## src/rtl/rv32i_pkg.sv

```systemverilog
// rtl/rv32i_pkg.sv - shared RV32I constants and ID/EX payload type
package rv32i_pkg;

  localparam int XLEN       = 32;
  localparam int FUNCCODE_W = 4;

  localparam logic [6:0] OPC_OP     = 7'b0110011;
  localparam logic [6:0] OPC_OP_IMM = 7'b0010011;

  typedef struct packed {
    logic [XLEN-1:0]       A;
    logic [XLEN-1:0]       B;
    logic [XLEN-1:0]       pc;
    logic [FUNCCODE_W-1:0] FuncCode;
    logic [6:0]            Opcode;
    logic [4:0]            rd;
  } id_ex_payload_t;

  typedef enum logic [1:0] {
    ST_EMPTY = 2'd0,
    ST_ONE   = 2'd1,
    ST_TWO   = 2'd2
  } id_ex_state_t;

endpackage

```

## src/rtl/id_ex_stage_if.sv

```systemverilog
// rtl/id_ex_stage_if.sv - decode-side and execute-side handshakes of the ID/EX stage
interface id_ex_stage_if
  import rv32i_pkg::*;
  ();

  logic                  in_valid;
  logic                  in_ready;
  logic [31:0]           in_instr;
  logic [XLEN-1:0]       in_A;
  logic [XLEN-1:0]       in_B;
  logic [XLEN-1:0]       in_pc;
  logic                  flush;

  logic                  out_valid;
  logic                  out_ready;
  logic [XLEN-1:0]       out_A;
  logic [XLEN-1:0]       out_B;
  logic [FUNCCODE_W-1:0] out_FuncCode;
  logic [6:0]            out_Opcode;
  logic [4:0]            out_rd;
  logic [XLEN-1:0]       out_pc;

  // Decode/EX environment side
  modport master (
    output in_valid, in_instr, in_A, in_B, in_pc, flush, out_ready,
    input  in_ready, out_valid, out_A, out_B, out_FuncCode, out_Opcode, out_rd, out_pc
  );

  // Pipeline stage side
  modport slave (
    input  in_valid, in_instr, in_A, in_B, in_pc, flush, out_ready,
    output in_ready, out_valid, out_A, out_B, out_FuncCode, out_Opcode, out_rd, out_pc
  );

endinterface

```

## src/rtl/id_ex_decode.sv

```systemverilog
// rtl/id_ex_decode.sv - combinational instr to FuncCode/Opcode/rd extractor
module id_ex_decode
  import rv32i_pkg::*;
(
  input  logic [31:0]           instr,
  output logic [FUNCCODE_W-1:0] func_code,
  output logic [6:0]            opcode,
  output logic [4:0]            rd
);

  logic [2:0] funct3;
  logic       alt_bit;
  logic       unused_bits;

  assign unused_bits = ^{instr[31], instr[29:15]};

  // Bit 30 only selects SUB/SRA for register ops and SRAI for immediates; elsewhere it is immediate data
  always_comb begin
    opcode  = instr[6:0];
    rd      = instr[11:7];
    funct3  = instr[14:12];
    alt_bit = 1'b0;
    if (opcode == OPC_OP) begin
      alt_bit = instr[30];
    end else if ((opcode == OPC_OP_IMM) && (funct3 == 3'b101)) begin
      alt_bit = instr[30];
    end
    func_code = {alt_bit, funct3};
  end

endmodule

```

## src/rtl/id_ex_stage.sv

```systemverilog
// rtl/id_ex_stage.sv - registered ID to EX stage with two-entry skid buffer and flush
module id_ex_stage
  import rv32i_pkg::*;
(
  input  logic        clk,
  input  logic        rst_n,
  id_ex_stage_if.slave bus
);

  id_ex_state_t   state_q, state_d;
  id_ex_payload_t main_q, skid_q, in_payload;
  logic           in_ready_q;
  logic           in_fire, out_fire, out_valid;
  logic           load_main_in, load_skid, move_skid;

  logic [FUNCCODE_W-1:0] dec_func_code;
  logic [6:0]            dec_opcode;
  logic [4:0]            dec_rd;

  id_ex_decode u_decode (
    .instr     (bus.in_instr),
    .func_code (dec_func_code),
    .opcode    (dec_opcode),
    .rd        (dec_rd)
  );

  assign in_payload = '{A: bus.in_A, B: bus.in_B, pc: bus.in_pc,
                        FuncCode: dec_func_code, Opcode: dec_opcode, rd: dec_rd};

  assign out_valid = (state_q != ST_EMPTY);
  assign in_fire   = bus.in_valid & in_ready_q & ~bus.flush;
  assign out_fire  = out_valid & bus.out_ready;

  // Next-state and load selection; flush overrides every transition
  always_comb begin
    state_d      = state_q;
    load_main_in = 1'b0;
    load_skid    = 1'b0;
    move_skid    = 1'b0;
    if (bus.flush) begin
      state_d = ST_EMPTY;
    end else begin
      unique case (state_q)
        ST_EMPTY: begin
          if (in_fire) begin
            load_main_in = 1'b1;
            state_d      = ST_ONE;
          end
        end
        ST_ONE: begin
          if (in_fire && out_fire) begin
            load_main_in = 1'b1;
          end else if (in_fire) begin
            load_skid = 1'b1;
            state_d   = ST_TWO;
          end else if (out_fire) begin
            state_d = ST_EMPTY;
          end
        end
        ST_TWO: begin
          if (out_fire) begin
            move_skid = 1'b1;
            state_d   = ST_ONE;
          end
        end
        default: state_d = ST_EMPTY;
      endcase
    end
  end

  // State register and registered in_ready, which mirrors "next state has room"
  always_ff @(posedge clk) begin
    if (!rst_n) begin
      state_q    <= ST_EMPTY;
      in_ready_q <= 1'b0;
    end else begin
      state_q    <= state_d;
      in_ready_q <= (state_d != ST_TWO);
    end
  end

  // Payload registers change only on a load and otherwise keep their last contents
  always_ff @(posedge clk) begin
    if (!rst_n) begin
      main_q <= '0;
      skid_q <= '0;
    end else begin
      if (load_main_in) begin
        main_q <= in_payload;
      end else if (move_skid) begin
        main_q <= skid_q;
      end
      if (load_skid) begin
        skid_q <= in_payload;
      end
    end
  end

  assign bus.in_ready     = in_ready_q;
  assign bus.out_valid    = out_valid;
  assign bus.out_A        = main_q.A;
  assign bus.out_B        = main_q.B;
  assign bus.out_pc       = main_q.pc;
  assign bus.out_FuncCode = main_q.FuncCode;
  assign bus.out_Opcode   = main_q.Opcode;
  assign bus.out_rd       = main_q.rd;

endmodule

```

## src/flat_wrapper.sv

```systemverilog
// flat-port wrapper written by rule: the top's interface ports become plain ports
module id_ex_stage_flat import rv32i_pkg::*;
  (clk, rst_n, bus_in_valid, bus_in_instr, bus_in_A, bus_in_B, bus_in_pc, bus_flush, bus_out_ready, bus_in_ready, bus_out_valid, bus_out_A, bus_out_B, bus_out_FuncCode, bus_out_Opcode, bus_out_rd, bus_out_pc);
  id_ex_stage_if bus_i ();
  input  logic clk;
  input  logic rst_n;
  input wire logic [$bits(bus_i.in_valid)-1:0] bus_in_valid;
  input wire logic [$bits(bus_i.in_instr)-1:0] bus_in_instr;
  input wire logic [$bits(bus_i.in_A)-1:0] bus_in_A;
  input wire logic [$bits(bus_i.in_B)-1:0] bus_in_B;
  input wire logic [$bits(bus_i.in_pc)-1:0] bus_in_pc;
  input wire logic [$bits(bus_i.flush)-1:0] bus_flush;
  input wire logic [$bits(bus_i.out_ready)-1:0] bus_out_ready;
  output wire logic [$bits(bus_i.in_ready)-1:0] bus_in_ready;
  output wire logic [$bits(bus_i.out_valid)-1:0] bus_out_valid;
  output wire logic [$bits(bus_i.out_A)-1:0] bus_out_A;
  output wire logic [$bits(bus_i.out_B)-1:0] bus_out_B;
  output wire logic [$bits(bus_i.out_FuncCode)-1:0] bus_out_FuncCode;
  output wire logic [$bits(bus_i.out_Opcode)-1:0] bus_out_Opcode;
  output wire logic [$bits(bus_i.out_rd)-1:0] bus_out_rd;
  output wire logic [$bits(bus_i.out_pc)-1:0] bus_out_pc;
  assign bus_i.in_valid = bus_in_valid;
  assign bus_i.in_instr = bus_in_instr;
  assign bus_i.in_A = bus_in_A;
  assign bus_i.in_B = bus_in_B;
  assign bus_i.in_pc = bus_in_pc;
  assign bus_i.flush = bus_flush;
  assign bus_i.out_ready = bus_out_ready;
  assign bus_in_ready = bus_i.in_ready;
  assign bus_out_valid = bus_i.out_valid;
  assign bus_out_A = bus_i.out_A;
  assign bus_out_B = bus_i.out_B;
  assign bus_out_FuncCode = bus_i.out_FuncCode;
  assign bus_out_Opcode = bus_i.out_Opcode;
  assign bus_out_rd = bus_i.out_rd;
  assign bus_out_pc = bus_i.out_pc;
  id_ex_stage u_core (.clk(clk), .rst_n(rst_n), .bus(bus_i));
endmodule
```

## config.mk

```make
export PLATFORM = asap7
export DESIGN_NAME = id_ex_stage_flat
export DESIGN_NICKNAME = d
export VERILOG_FILES = /design/src/rtl/rv32i_pkg.sv /design/src/rtl/id_ex_stage_if.sv /design/src/rtl/id_ex_decode.sv /design/src/rtl/id_ex_stage.sv /design/src/flat_wrapper.sv
export SDC_FILE = /design/constraint.sdc
export NUM_CORES = 1
export LEC_CHECK = 0
export BUFFER_PORTS_ARGS = -buffer_cell BUFx2_ASAP7_75t_R
export CAP_MARGIN = 20
export CORE_ASPECT_RATIO = 0.75
export CORE_MARGIN = 1
export CORE_UTILIZATION = 30
export CORNER = BC
export DETAILED_ROUTE_END_ITERATION = 10
export PLACE_DENSITY = 0.56
export SYNTH_ARGS = -nofsm -noshare
export SYNTH_HDL_FRONTEND = slang
export SYNTH_HIERARCHICAL = 1
export SYNTH_MINIMUM_KEEP_SIZE = 0
export SYNTH_SLANG_ARGS = --single-unit
export TNS_END_PERCENT = 20
```

## constraint.sdc

```tcl
# times in ps, capacitances in fF
create_clock -name clk -period 460 [get_ports clk]
set_clock_uncertainty 5 [all_clocks]
set_input_delay 69 -clock clk [delete_from_list [all_inputs] [get_ports clk]]
set_output_delay 69 -clock clk [all_outputs]
set_load 1 [all_outputs]
```

=== Word-level counts from Yosys, hierarchy flattened ===
Index checks and enable logic that the tools add are counted.

* ROM bits: 0
* Memories: 0
* Bits in latches: 0
* Flip-flop bits (word level): 227
* Memory bits (writable): 0
* Logic and storage cells: 50
* Output and inout port bits: 114

* Divide/modulo/power cells: 0
* $lt $le $gt $ge: 0
* Reduce and logical (&&, ||, !) cells: 5
* Add/sub/neg operators: 0
* Multiplexer cells: 21
* Equality and inequality tests: 6
* Multipliers: 0
* Bitwise logic cells: 4
* Shift-type cells: 0

{| class="wikitable"
|+ Operators by type and width
! operator !! count
|-
| 2-to-1 mux 112 bit || 2
|-
| 2-to-1 mux 2 bit || 6
|-
| 2-to-1 mux 1 bit || 11
|-
| equality test 7 x 5 -> 1 bit (second input constant) || 1
|-
| equality test 7 x 6 -> 1 bit (second input constant) || 1
|-
| one-hot mux 2 bit (3 select lines) || 1
|-
| nonzero test 2 bit || 2
|-
| bitwise AND 1 bit || 3
|-
| equality test 3 bit (second input constant) || 1
|-
| equality test 2 x 1 -> 1 bit (second input constant) || 1
|-
| equality test 2 bit (second input constant) || 1
|-
| logical AND 1 bit || 2
|-
| logical NOT 2 bit || 1
|-
| != test 2 bit (second input constant) || 1
|-
| one-hot mux 1 bit (2 select lines) || 1
|-
| inverter 1 bit || 1
|}

=== Longest topological paths before layout ===
Gate-level depths: netlist (run 1).

* Word-level depth: 8
* Gate-level depth with buffers: 8
* Depth with buffers taken out: 5

=== Hierarchy ===
Netlist (run 1), hierarchy kept.

{| class="wikitable"
|+ By module, submodules not included
! module !! seq. area each (µm²) !! instances !! area an instance (µm²) !! cells an instance
|-
| id_ex_stage || 66.193 || 1 || 147.622 || 1137
|-
| id_ex_decode || 0.000 || 1 || 1.735 || 24
|}

=== Least setup slack after synthesis (run 1) ===
OpenSTA, ideal clock, no wires.

* Path kind: in2reg
* From: in bus_out_ready
* To: reg u_core/skid_q[100] (netlist name)
* Required time: 439.8 ps
* Setup time: 15.2 ps
* Cell stages on the path: 7
* Setup slack: 239.0 ps
* Data arrival time: 200.8 ps
* Path through: OR2x2 OR5x1 BUFx3 BUFx12f BUFx12f NAND2x1 OA211x2

* Longest elaborated chain between the ends: 5

{| class="wikitable"
|+ RTL lines
! what !! line !! RTL
|-
| start: declaration || flat_wrapper.sv:13 || <nowiki>input wire logic [$bits(bus_i.out_ready)-1:0] bus_out_ready;</nowiki>
|-
| bitwise AND 1 bit || id_ex_stage.sv:32 || <nowiki>assign out_fire = out_valid & bus.out_ready;</nowiki>
|-
| logical AND 1 bit || id_ex_stage.sv:51 || <nowiki>if (in_fire && out_fire) begin</nowiki>
|-
| 2-to-1 mux 1 bit || id_ex_stage.sv:51 ||
|-
| 2-to-1 mux 1 bit || id_ex_stage.sv:43 || <nowiki>unique case (state_q)</nowiki>
|-
| 2-to-1 mux 1 bit || id_ex_stage.sv:40 || <nowiki>if (bus.flush) begin</nowiki>
|-
| end signal: assignment || id_ex_stage.sv:94 || <nowiki>skid_q <= in_payload;</nowiki>
|-
| end: declaration || id_ex_stage.sv:11 || <nowiki>id_ex_payload_t main_q, skid_q, in_payload;</nowiki>
|}

Every way passes these cells.
A chain may end at the register's enable or synchronous reset.

=== Final worst setup path (run 1) ===
* From: reg u_core.state_q[0]
* To: reg u_core/skid_q[71] (netlist name)

* Longest elaborated chain between the ends: 6

{| class="wikitable"
|+ RTL lines
! what !! line !! RTL
|-
| start: declaration || id_ex_stage.sv:10 || <nowiki>id_ex_state_t state_q, state_d;</nowiki>
|-
| start signal: assignment || id_ex_stage.sv:77 || <nowiki>state_q <= state_d;</nowiki>
|-
| nonzero test 2 bit || id_ex_stage.sv:30 || <nowiki>assign out_valid = (state_q != ST_EMPTY);</nowiki>
|-
| bitwise AND 1 bit || id_ex_stage.sv:32 ||
|-
| logical AND 1 bit || id_ex_stage.sv:51 ||
|-
| 2-to-1 mux 1 bit || id_ex_stage.sv:51 ||
|-
| 2-to-1 mux 1 bit (*) || id_ex_stage.sv:43 ||
|-
| 2-to-1 mux 1 bit (*) || id_ex_stage.sv:40 ||
|}

Mark *: on every way between the ends. The rest lies on a longest branch, timed or not.

==> results by group, run 1 <==
Global routing
  – Vias in the first global route: 10100
  – Largest net degree at the start of global routing: 113
  – Global-route wire length before repair: 5340 um
  – Total Routing Usage GR: 6.90%
  – Total gr overflow: 0

CTS
  – Reg clk slew, reported paths: 19 ps
  – Hold buffers post-CTS: 0
  – TritonCTS Sinks: 227
  – CTS resizes: 0
  – CTS H-tree lvls: 1
  – Setup bufs post-CTS: 0
  – Root buffer cell: BUFx8
  – CTS tree: built
  – CTS Buf Count: 14
  – Clock Latency Late Sink: 64 ps
  – Max clock buf depth: 3

Worst setup path
  – Register-to-register setup slack: 176 ps
  – Reg2Reg Depth: 5
  – Crit path max fanout: 31
  – Critical R2R Capture: u_core/skid_q[71]
  – Worst r2r src: u_core/state_q[0]
  – Critical Path Source Type: register
  – Critical path's slowest cell: OR5x2
  – Setup CP Type: reg2reg
  – CP Capture Type: register
  – Max stage delay on crit path: 74 ps
  – CP cell instances: OR2x2 -> OR5x2 -> BUFx3 -> NAND2x1 -> OA211x2
  – Critical Path AT: about 330 ps
  – Worst EP required: approximately 510 ps

Pwr
  – PD cells: a little under 9000 nW/um^2
  – Max IR drop VDD: about 0.0027 V
  – P_leak: between 100 and 150 nW

Placement
  – Port-buffer cells: 230
  – Final HPWL DP: 2210 um
  – RePlAce Congestion: 0.534

Logic synthesis
  – Synth Net Count: approximately 1300
  – Cell Area, Synth: 149 um^2
  – Yosys warning count: 34
  – FF+latch count, synth: 227
  – Yosys cell types: 19
  – Post-Synthesis Cells: around 1200
  – Mean area per synthesized cell: 0.129 um^2
  – Sequential area share after synthesis: 44.3%

Drt
  – Routed WL per cell: 2.32 um
  – Vias per Instance: just over 7
  – Routed Wire Length: 3480 um
  – Routed Antenna Nets: 0
  – Drt pass-1 iters: 4
  – Number of remaining DRC errors: 0
  – 1st-iter DRT viols: 318
  – Via count: 10600

Cells and area
  – Multi-input gate area: between 60 and 70 um^2
  – Final #Nets: around 1400
  – Core Util, Final: 34.5%
  – Fraction of layout cells with a size suffix above 1: 38.8%
  – Most frequent cells in the layout: NAND2x1 (338), BUFx2 (230), DFFHQNx1 (227)
  – Leading cell type in the layout, fill and taps excluded: NAND2x1
  – Filler Cell Count: 2309
  – Area Growth Syn to Fin: 13.9%
  – Diodes inserted: 0
  – Sequential cell area: 66.2 um^2

Floorplanning
  – DIE AREA: ~600 um^2
  – Num ports: 247
  – Core box area: 493 um^2
  – Die X: 27.8 um
  – Initial Util: 30.3%
  – Die Ht: 21.3 um
  – FP Rows: 71

Job
  – Max-cap violations: 0

Timing
  – Fin crit share: 61.8%
  – Fin crit period: approximately 280 ps
  – Final setup vio count: 0
  – Worst slew pin tran: ~190 ps
  – Relative slew slack: 40.3%
  – RSZ-0062 raised after global routing: no
  – Final Slew Violations: 0
  – Fmax: about 3500 MHz
  – Final setup TNS: 0 ps
  – Endpoints failing hold: 0

Min path
  – Hold Crit Class: in2reg
  – Hold Crit Depth: 2
  – Sink of the worst hold path: u_core/skid_q[71]
  – HP Start: bus_in_B[23]

Outcome
  – Status: completed
-- metal layers --
layer  global-route usage [%]  up-vias  wire length, um  share of wire [%]
M3                       12.8      578             1550                 44
M4                       2.13      176              272                7.8
M1                          -     4144                -                  -
M2                       16.9     5691             1490                 43
M5                       1.98        0              175                5.0
M7                          0        -                0                  0
M6                          0        0                0                  0
-- power by group --
| group | switching, mW | internal [mW] |
|---|---|---|
| clock | 0.273 | 0.349 |
| combinational | 0.0577 | 0.0662 |
| sequential | 0.0104 | 0.764 |
-- cells by family (layout without fill, tap and decap cells) --
| kind of cell | after synthesis | count (layout) | share of synthesized area (%) |
|---|---|---|---|
| buf+inv | 240 | 401 | 10.4 |
| compound gates | 228 | 228 | 17.8 |
| flops | 227 | 227 | 44.3 |
| simple gates | 466 | 466 | 27.5 |
-- final cells by class --
class                           count  area share, %
Inverter                          123           3.16
Clock buffer                       21           3.35
Clock inverter                      1          0.189
Sequential cell                   227           38.9
Tap cell                          178           3.05
Timing Repair Buffer              256           11.5
Multi-Input combinational cell    694           39.8
-- cells in the mapped netlist --
cell / count / area share [%]
OR2x2: 1 / 0.059
AO21x1: 1 / 0.059
OA21x2: 1 / 0.068
OR4x1: 2 / 0.14
BUFx6f: 2 / 0.20
DFFHQNx1: 227 / 44
BUFx3: 23 / 1.3
BUFx2: 86 / 4.2
BUFx12f: 6 / 1.1
AND5x2: 1 / 0.20
NAND2x1: 338 / 20
AND3x1: 3 / 0.18
OR5x1: 1 / 0.078
INVx1: 123 / 3.6
NOR2x1: 2 / 0.12
OA211x2: 114 / 8.9
AND2x2: 114 / 6.7
AND4x1: 4 / 0.27
AO32x1: 112 / 8.7
-- state kept, by name, summed over array words and instances (netlist names) --
signal / cells
u_core/bus.out_pc: 32
u_core/state_q: 2
u_core/bus.in_ready: 1
u_core/bus.out_A: 32
u_core/bus.out_FuncCode: 4
u_core/bus.out_Opcode: 7
u_core/bus.out_rd: 5
u_core/bus.out_B: 32
u_core/skid_q: 112
-- how the worst max path moves through the flow --
stage | start | endpoint | slack [ps]
finish | u_core/state_q[0] | u_core/skid_q[71] | 176
global route | u_core/state_q[0] | u_core/skid_q[71] | 160
CTS | u_core/state_q[0] | u_core/skid_q[71] | 179
detailed placement | bus_out_ready | u_core/skid_q[71] | 146
global placement | bus_out_ready | u_core/skid_q[71] | 146
floorplan | bus_out_ready | u_core/skid_q[100] | 239
-- critical path, delay by kind of cell (launching register included) --
kind | cells | cell delay, ps
AND/OR/NAND/NOR | 3 | 117
buffers and inverters | 1 | 50
flip-flops | 1 | 49
AO/OA/AOI/OAI | 1 | 21
-- through the flow --
stage	instance area (um^2)	instances	worst slack, ps	hold slack, ps	power, mW
finish	170	1500	176	18.4	1.52
floorplan	149	1161	239	43.3	0.876
global placement	164	1478	146	44.6	0.923
global route	170	1500	160	12.8	1.56
detailed placement	164	1478	146	44.9	0.923
CTS	170	1500	179	16.4	1.53
(Power assumes the default switching activity.)
==> inputs of run 2 (changes only) <==
--- a/config.mk
+++ b/config.mk
@@ -5,6 +5,7 @@
 export SDC_FILE = /design/constraint.sdc
 export NUM_CORES = 1
 export LEC_CHECK = 0
+export ABC_AREA = 1
 export BUFFER_PORTS_ARGS = -buffer_cell BUFx2_ASAP7_75t_R
 export CAP_MARGIN = 20
 export CORE_ASPECT_RATIO = 0.75
@@ -12,7 +13,7 @@
 export CORE_UTILIZATION = 30
 export CORNER = BC
 export DETAILED_ROUTE_END_ITERATION = 10
-export PLACE_DENSITY = 0.56
+export PLACE_DENSITY = 0.57
 export SYNTH_ARGS = -nofsm -noshare
 export SYNTH_HDL_FRONTEND = slang
 export SYNTH_HIERARCHICAL = 1
==> constraint.sdc (replaced) <==
# times in ps, capacitances in fF
create_clock -name clk -period 251 [get_ports clk]
set_clock_uncertainty 5 [all_clocks]
set_input_delay 37.65 -clock clk [delete_from_list [all_inputs] [get_ports clk]]
set_output_delay 37.65 -clock clk [all_outputs]
set_load 1 [all_outputs]
==> run 2 against run 1 <==
The flow now finishes with violations (negative setup slack). Clock power rose by 70%. Cell count increased by 41%. Worst setup slack got worse by 180 ps. Global-route usage is 0.52 points higher. Combinational power increased to 4.1 times the previous value. Utilization grew 2.7 points. Synthesized cell count grew 32%. Count of clock-buffer cells in the layout increased by 2. Area after synthesis up 21%. Sequential cell count unchanged. Critical path type unchanged. Largest cell class unchanged.
==> results by group, run 2 <==
Worst setup path
  – Worst EP required: roughly 300 ps
  – Cell mode on critical path: NOR2x1
  – Worst r2r src: u_core/state_q[1]
  – Register-to-register setup slack: -9 ps
  – Critical path's slowest cell: DFFHQNx1
  – Critical R2R Capture: u_core/skid_q[68]
  – CP bufs+invs: 2
  – CP Capture Type: register
  – Reg2Reg Depth: 6
  – Critical Path AT: 308 ps
  – CP delay by family, top: simple AND/OR/NAND/NOR gates
  – Critical Path Source Type: register
  – Setup CP Type: reg2reg
  – CP cell instances: INVx1 -> NOR2x1 -> NAND3x2 -> BUFx24 -> AND2x2 -> NOR2x1
  – Crit path max fanout: 67
  – Max stage delay on crit path: 55 ps

Floorplanning
  – FP Rows: between 70 and 80
  – DIE AREA: roughly 700 um^2
  – Num ports: 247
  – Die X: 30.3 um
  – Die Ht: about 23 um
  – Core box area: 596 um^2
  – Initial Util: just over 30%

Timing
  – Final Slew Violations: 0
  – Fmax: 3850 MHz
  – Worst setup margin: -8.57 ps
  – Worst slew pin tran: 177 ps
  – Final setup vio count: 12
  – RSZ-0062 raised after global routing: no
  – Fin crit share: 103%
  – Worst hold margin: between 3 and 4 ps
  – Endpoints failing hold: 0
  – Relative slew slack: 44.6%
  – Fin crit period: 260 ps
  – Final setup TNS: -69.8 ps

Placement
  – Port-buffer cells: between 200 and 250
  – DP Area: between 150 and 200 um^2
  – RePlAce Congestion: 0.520
  – Final HPWL DP: 2650 um

Logic synthesis
  – FF+latch count, synth: 227
  – Synth area leaders: DFFHQNx1 (37%), NOR2x1 (22%), OAI21x1 (14%)
  – Post-Synthesis Cells: 1529
  – Mean area per synthesized cell: 0.118 um^2
  – Yosys top cell area share: 36.6%
  – Most frequent cell after synthesis: NOR2x1
  – Commonest cells in the netlist: NOR2x1 (447), DFFHQNx1 (227), OAI21x1 (222)
  – Fraction of registers with async set/reset: 0%
  – Yosys warning count: 34
  – Sequential area share after synthesis: 36.6%
  – Cell Area, Synth: 181 um^2
  – Yosys cell types: 20
  – Largest area contributor in the netlist: DFFHQNx1
  – Predominant post-synthesis flop cell: DFFHQNx1
  – Synth Net Count: around 1700

Drt
  – Routed Wire Length: 4370 um
  – Drt pass-1 iters: 4
  – Number of remaining DRC errors: 0
  – Routed WL per cell: approximately 2.1 um
  – Vias per Instance: between 6 and 7
  – Routed Antenna Nets: 0
  – Via count: 13400
  – 1st-iter DRT viols: 143

Pwr
  – PD cells: 13400 nW/um^2
  – Max IR drop VDD: 0.00472 V
  – P_leak: 142 nW

Outcome
  – Status: finished, violations left
  – Failing checks: negative setup slack

Cells and area
  – Multi-input gate area: 98.8 um^2
  – Filler Cell Count: 2919
  – Final #Nets: approximately 2000
  – Biggest register: u_core/skid_q
  – Area Growth Syn to Fin: 22.7%
  – Final Cell Area: about 220 um^2
  – Diodes inserted: 0
  – Sequential cell area: 66.2 um^2
  – Max reg flops: 112
  – Most frequent cells in the layout: BUFx2 (465), NOR2x1 (446), DFFHQNx1 (227)
  – Fraction of layout cells with a size suffix above 1: approximately a third
  – Leading cell type in the layout, fill and taps excluded: BUFx2

Min path
  – Sink of the worst hold path: u_core/bus.out_B[4]
  – HP Start: bus_in_B[4]
  – Hold Crit Depth: 5
  – Hold Crit Class: in2reg

Global routing
  – Total gr overflow: 0
  – Total Routing Usage GR: 7.41%
  – Global-route wire length before repair: 6810 um
  – Vias in the first global route: 13100
  – Largest net degree at the start of global routing: 116

CTS
  – Root buffer cell: BUFx8
  – CTS resizes: 0
  – TritonCTS Sinks: about 230
  – Max clock buf depth: 3
  – Clock Latency Late Sink: between 60 and 70 ps
  – CTS tree: built
  – CTS Buf Count: 14
  – Reg clk slew, reported paths: 17 ps
  – CTS H-tree lvls: 1

Job
  – Max-cap violations: 0
-- run 2: cell type report --
cell class | count | area share (%)
timing repair buffer | 500 | 18.1
tap | 196 | 2.58
clock inverter | 1 | 0.0329
sequential | 227 | 29.8
inverter | 129 | 2.56
clock buffer | 23 | 2.31
multi-input combinational | 1037 | 44.6
-- run 2: cell families after synthesis --
logic type	Yosys count	synth area share (%)
buf+inv	265	8.90
simple gates	806	39.6
flops	227	36.6
compound gates	231	14.9
-- run 2: where the power goes --
group / internal [mW] / total [mW] / leakage [nW] / switching, mW
Sequential: 1.41 / 1.42 / 37.3 / 0.0106
Clock: 0.553 / 1.06 / 4.95 / 0.502
Combinational: 0.228 / 0.506 / 100 / 0.278
-- run 2: per-stage QoR --
| stage | utilization (%) | std cells | setup WS, ps | power [mW] |
|---|---|---|---|---|
| 6_report | 37.2 | 2113 | -8.57 | 2.98 |
| 3_3_place_gp | 33.5 | 1860 | 25.9 | 1.89 |
| 4_1_cts | 37.2 | 2113 | 26.2 | 3.01 |
| 5_1_grt | 37.2 | 2113 | 3.59 | 3.07 |
| 3_5_place_dp | 33.5 | 1860 | 22.4 | 1.90 |
| 2_1_floorplan | - | 1529 | 43.2 | 1.76 |
-- run 2: worst reg2reg max path, stage delays in order (launching register included) --
cell	delay [ps]
DFFHQNx1	55
INVx1	19
NOR2x1	19
NAND3x2	16
BUFx24	28
AND2x2	100
NOR2x1	8
-- run 2: what timing repair did --
| action | in CTS | in global routing |
|---|---|---|
| hold buffers | 229 | 0 |
| setup buffers | 0 | 0 |
| setup endpoints to repair | 0 | 0 |
| hold endpoints to repair | 224 | 0 |
-- run 2: how the worst max path moves through the flow --
stage          slack, ps  cells past startpoint              start                    to
6_report              -9                      6  u_core/state_q[1]     u_core/skid_q[68]
5_1_grt                4                      6  u_core/state_q[1]   u_core/bus.out_A[4]
4_1_cts               26                      7  u_core/state_q[1]   u_core/bus.out_A[4]
3_5_place_dp          22                      7  u_core/state_q[1]   u_core/bus.out_A[4]
3_3_place_gp          26                      7  u_core/state_q[1]   u_core/bus.out_A[4]
2_1_floorplan         43                      9  u_core/state_q[1]  u_core/bus.out_B[25]
-- run 2: layer usage --
layer  vias up  GRT usage (%)  wire length (um)  share of wire [%]
M7           -              0                 0                  0
M6           0              0                 0                  0
M5           2           1.71               169                3.9
M4         172           1.79               270                6.2
M3         559           15.1              2080                 48
M2        7127           17.3              1850                 42
M1        5550              -                 -                  -
==> inputs of run 3 (changes only) <==
--- a/config.mk
+++ b/config.mk
@@ -8,11 +8,11 @@
 export ABC_AREA = 1
 export BUFFER_PORTS_ARGS = -buffer_cell BUFx2_ASAP7_75t_R
 export CAP_MARGIN = 20
-export CORE_ASPECT_RATIO = 0.75
 export CORE_MARGIN = 1
 export CORE_UTILIZATION = 30
 export CORNER = BC
 export DETAILED_ROUTE_END_ITERATION = 10
+export MAX_ROUTING_LAYER = M5
 export PLACE_DENSITY = 0.57
 export SYNTH_ARGS = -nofsm -noshare
 export SYNTH_HDL_FRONTEND = slang
==> run 3 against run 2 <==
The run now ends clean. Power rose by 1.1%. Cell count rose by 0.90%. Critical endpoint is now u_core/bus.out_B[15]. Largest power group unchanged. Count of clock-buffer cells in the layout fell by 4. Via count grew 1.7%. Wire length grew 0.59%. Utilization up 0.36 points. Sequential power is essentially flat. Sequential cell count did not move. Register-to-register slack improved by 28 ps.
==> results by group, run 3 (same netlist as run 2, synthesis figures left out) <==
Cells and area
  – Core Util, Final: 37.6%
  – Leading cell type in the layout, fill and taps excluded: BUFx2
  – Biggest register: u_core/skid_q
  – Final Cell Area: around 220 um^2
  – Max reg flops: 112
  – Diodes inserted: 0
  – Area Growth Syn to Fin: 23.8%
  – Final #Nets: around 2100
  – Post-Layout Cell Count: about 2100
  – Most frequent cells in the layout: BUFx2 (476), NOR2x1 (446), DFFHQNx1 (227)
  – Fraction of layout cells with a size suffix above 1: 34.8%
  – Filler Cell Count: around 2900

Timing
  – Endpoints failing hold: 0
  – Worst setup margin: 19.8 ps
  – Fin crit share: 92.1%
  – RSZ-0062 raised after global routing: no
  – Final setup TNS: 0 ps
  – Fin crit period: 231 ps
  – Relative slew slack: 48.6%
  – Worst slew pin tran: 165 ps
  – Final setup vio count: 0
  – Fmax: between 4000 and 5000 MHz
  – Final Slew Violations: 0

Global routing
  – Total gr overflow: 0
  – Largest net degree at the start of global routing: approximately 110
  – Vias in the first global route: 13100
  – Total Routing Usage GR: 9.64%
  – Global-route wire length before repair: 6830 um

Floorplanning
  – Die X: 26.5 um
  – Num ports: between 200 and 250
  – Core box area: 596 um^2
  – Die Ht: around 27 um
  – DIE AREA: 705 um^2
  – FP Rows: 90
  – Initial Util: 30.4%

Min path
  – Hold Crit Class: in2reg

CTS
  – CTS Buf Count: 15
  – Root buffer cell: BUFx8
  – Hold buffers post-CTS: 244
  – CTS H-tree lvls: 1
  – Reg clk slew, reported paths: 16 ps
  – Max clock buf depth: 3
  – Setup bufs post-CTS: 0
  – TritonCTS Sinks: 227
  – CTS resizes: 0
  – CTS tree: built
  – Clock Latency Late Sink: 64 ps

Pwr
  – P_sw: ~0.80 mW
  – Clk network pwr share: 35.8%
  – P_leak: 144 nW
  – Cell internal pwr: 2.21 mW
  – Sw Share: 26.7%
  – PD cells: 13500 nW/um^2
  – Seq pwr share: a little under half
  – Comb pwr share: 17.1%
  – Max IR drop VDD: 0.00508 V

Worst setup path
  – Setup CP Type: reg2reg
  – Critical Path AT: 280 ps
  – Crit path max fanout: 112
  – Worst EP required: 300 ps
  – Critical Path Source Type: register
  – CP Capture Type: register

Placement
  – Placed Cells: 1866
  – RePlAce Congestion: roughly 0.57
  – Final HPWL DP: 2870 um
  – Port-buffer cells: 230
  – DP Area: 201 um^2
  – DP Worst Slack: 17.9 ps

Drt
  – Routed Antenna Nets: 0
  – Vias per Instance: 6.40
  – Wl on M2: 1840 um
  – Routed Wire Length: between 4000 and 5000 um
  – M4 routed WL: 301 um
  – 1st-iter DRT viols: 188
  – Via count: 13600
  – Number of remaining DRC errors: 0
  – DR WL M3: 2090 um
  – Routed WL per cell: 2.06 um
  – Drt pass-1 iters: 4

Job
  – Max-cap violations: 0

Outcome
  – Status: completed
[run 3: cell count changes in the layout (fill, tap and decap cells not counted), sizes merged]
| cell | before | now |
|---|---|---|
| CKINVDC | 0 | 1 |
| BUF | 523 | 556 |
| INV | 130 | 131 |
[run 3: final cells by class]
cell class,instances,area [um^2],area share (%)
multi-input combinational,1037,98.8,44.2
tap,180,5.25,2.34
sequential,227,66.2,29.6
clock buffer,19,5.03,2.25
timing repair buffer,537,42.4,18.9
inverter,129,5.67,2.53
clock inverter,3,0.496,0.221
[run 3: per-stage QoR]
step	hold slack (ps)	power (mW)
floorplan	35.6	1.76
global placement	42.3	1.90
detailed placement	42.2	1.90
CTS	0.0169	3.04
global route	1.06	3.10
finish	4.07	3.02
[run 3: final timing paths]
path	from	endpoint	slack, ps	cells after the start
setup / recovery	u_core/state_q[1]	u_core/bus.out_B[15]	20	6
hold / removal	bus_in_valid	u_core/state_q[0]	4	4
setup reg to reg	u_core/state_q[1]	u_core/bus.out_B[15]	20	6
hold reg to reg	u_core/skid_q[33]	u_core/skid_q[33]	43	2
[run 3: metal layers]
layer	track usage (%)	part of all wire (%)
M5	1.71	3.8
M3	14.9	47
M6	-	0
M2	17.7	42
M4	1.59	6.8
M7	-	0
[run 3: power by group through the flow]
| stage | sequential (mW) | clock, mW | combinational (mW) |
|---|---|---|---|
| floorplan | 1.47 | 0 | 0.298 |
| CTS | 1.42 | 1.10 | 0.518 |
| detailed placement | 1.47 | 0 | 0.432 |
| global placement | 1.47 | 0 | 0.431 |
| global route | 1.42 | 1.14 | 0.541 |
| finish | 1.42 | 1.08 | 0.515 |
[run 3: critical path, cell delays in order (launching register included)]
cell and delay, ps:
DFFHQNx1 56, NOR2x2 20, BUFx24 27, AND3x1 35, NOR2x1 9, NOR2x1 10
NOR2x1 8
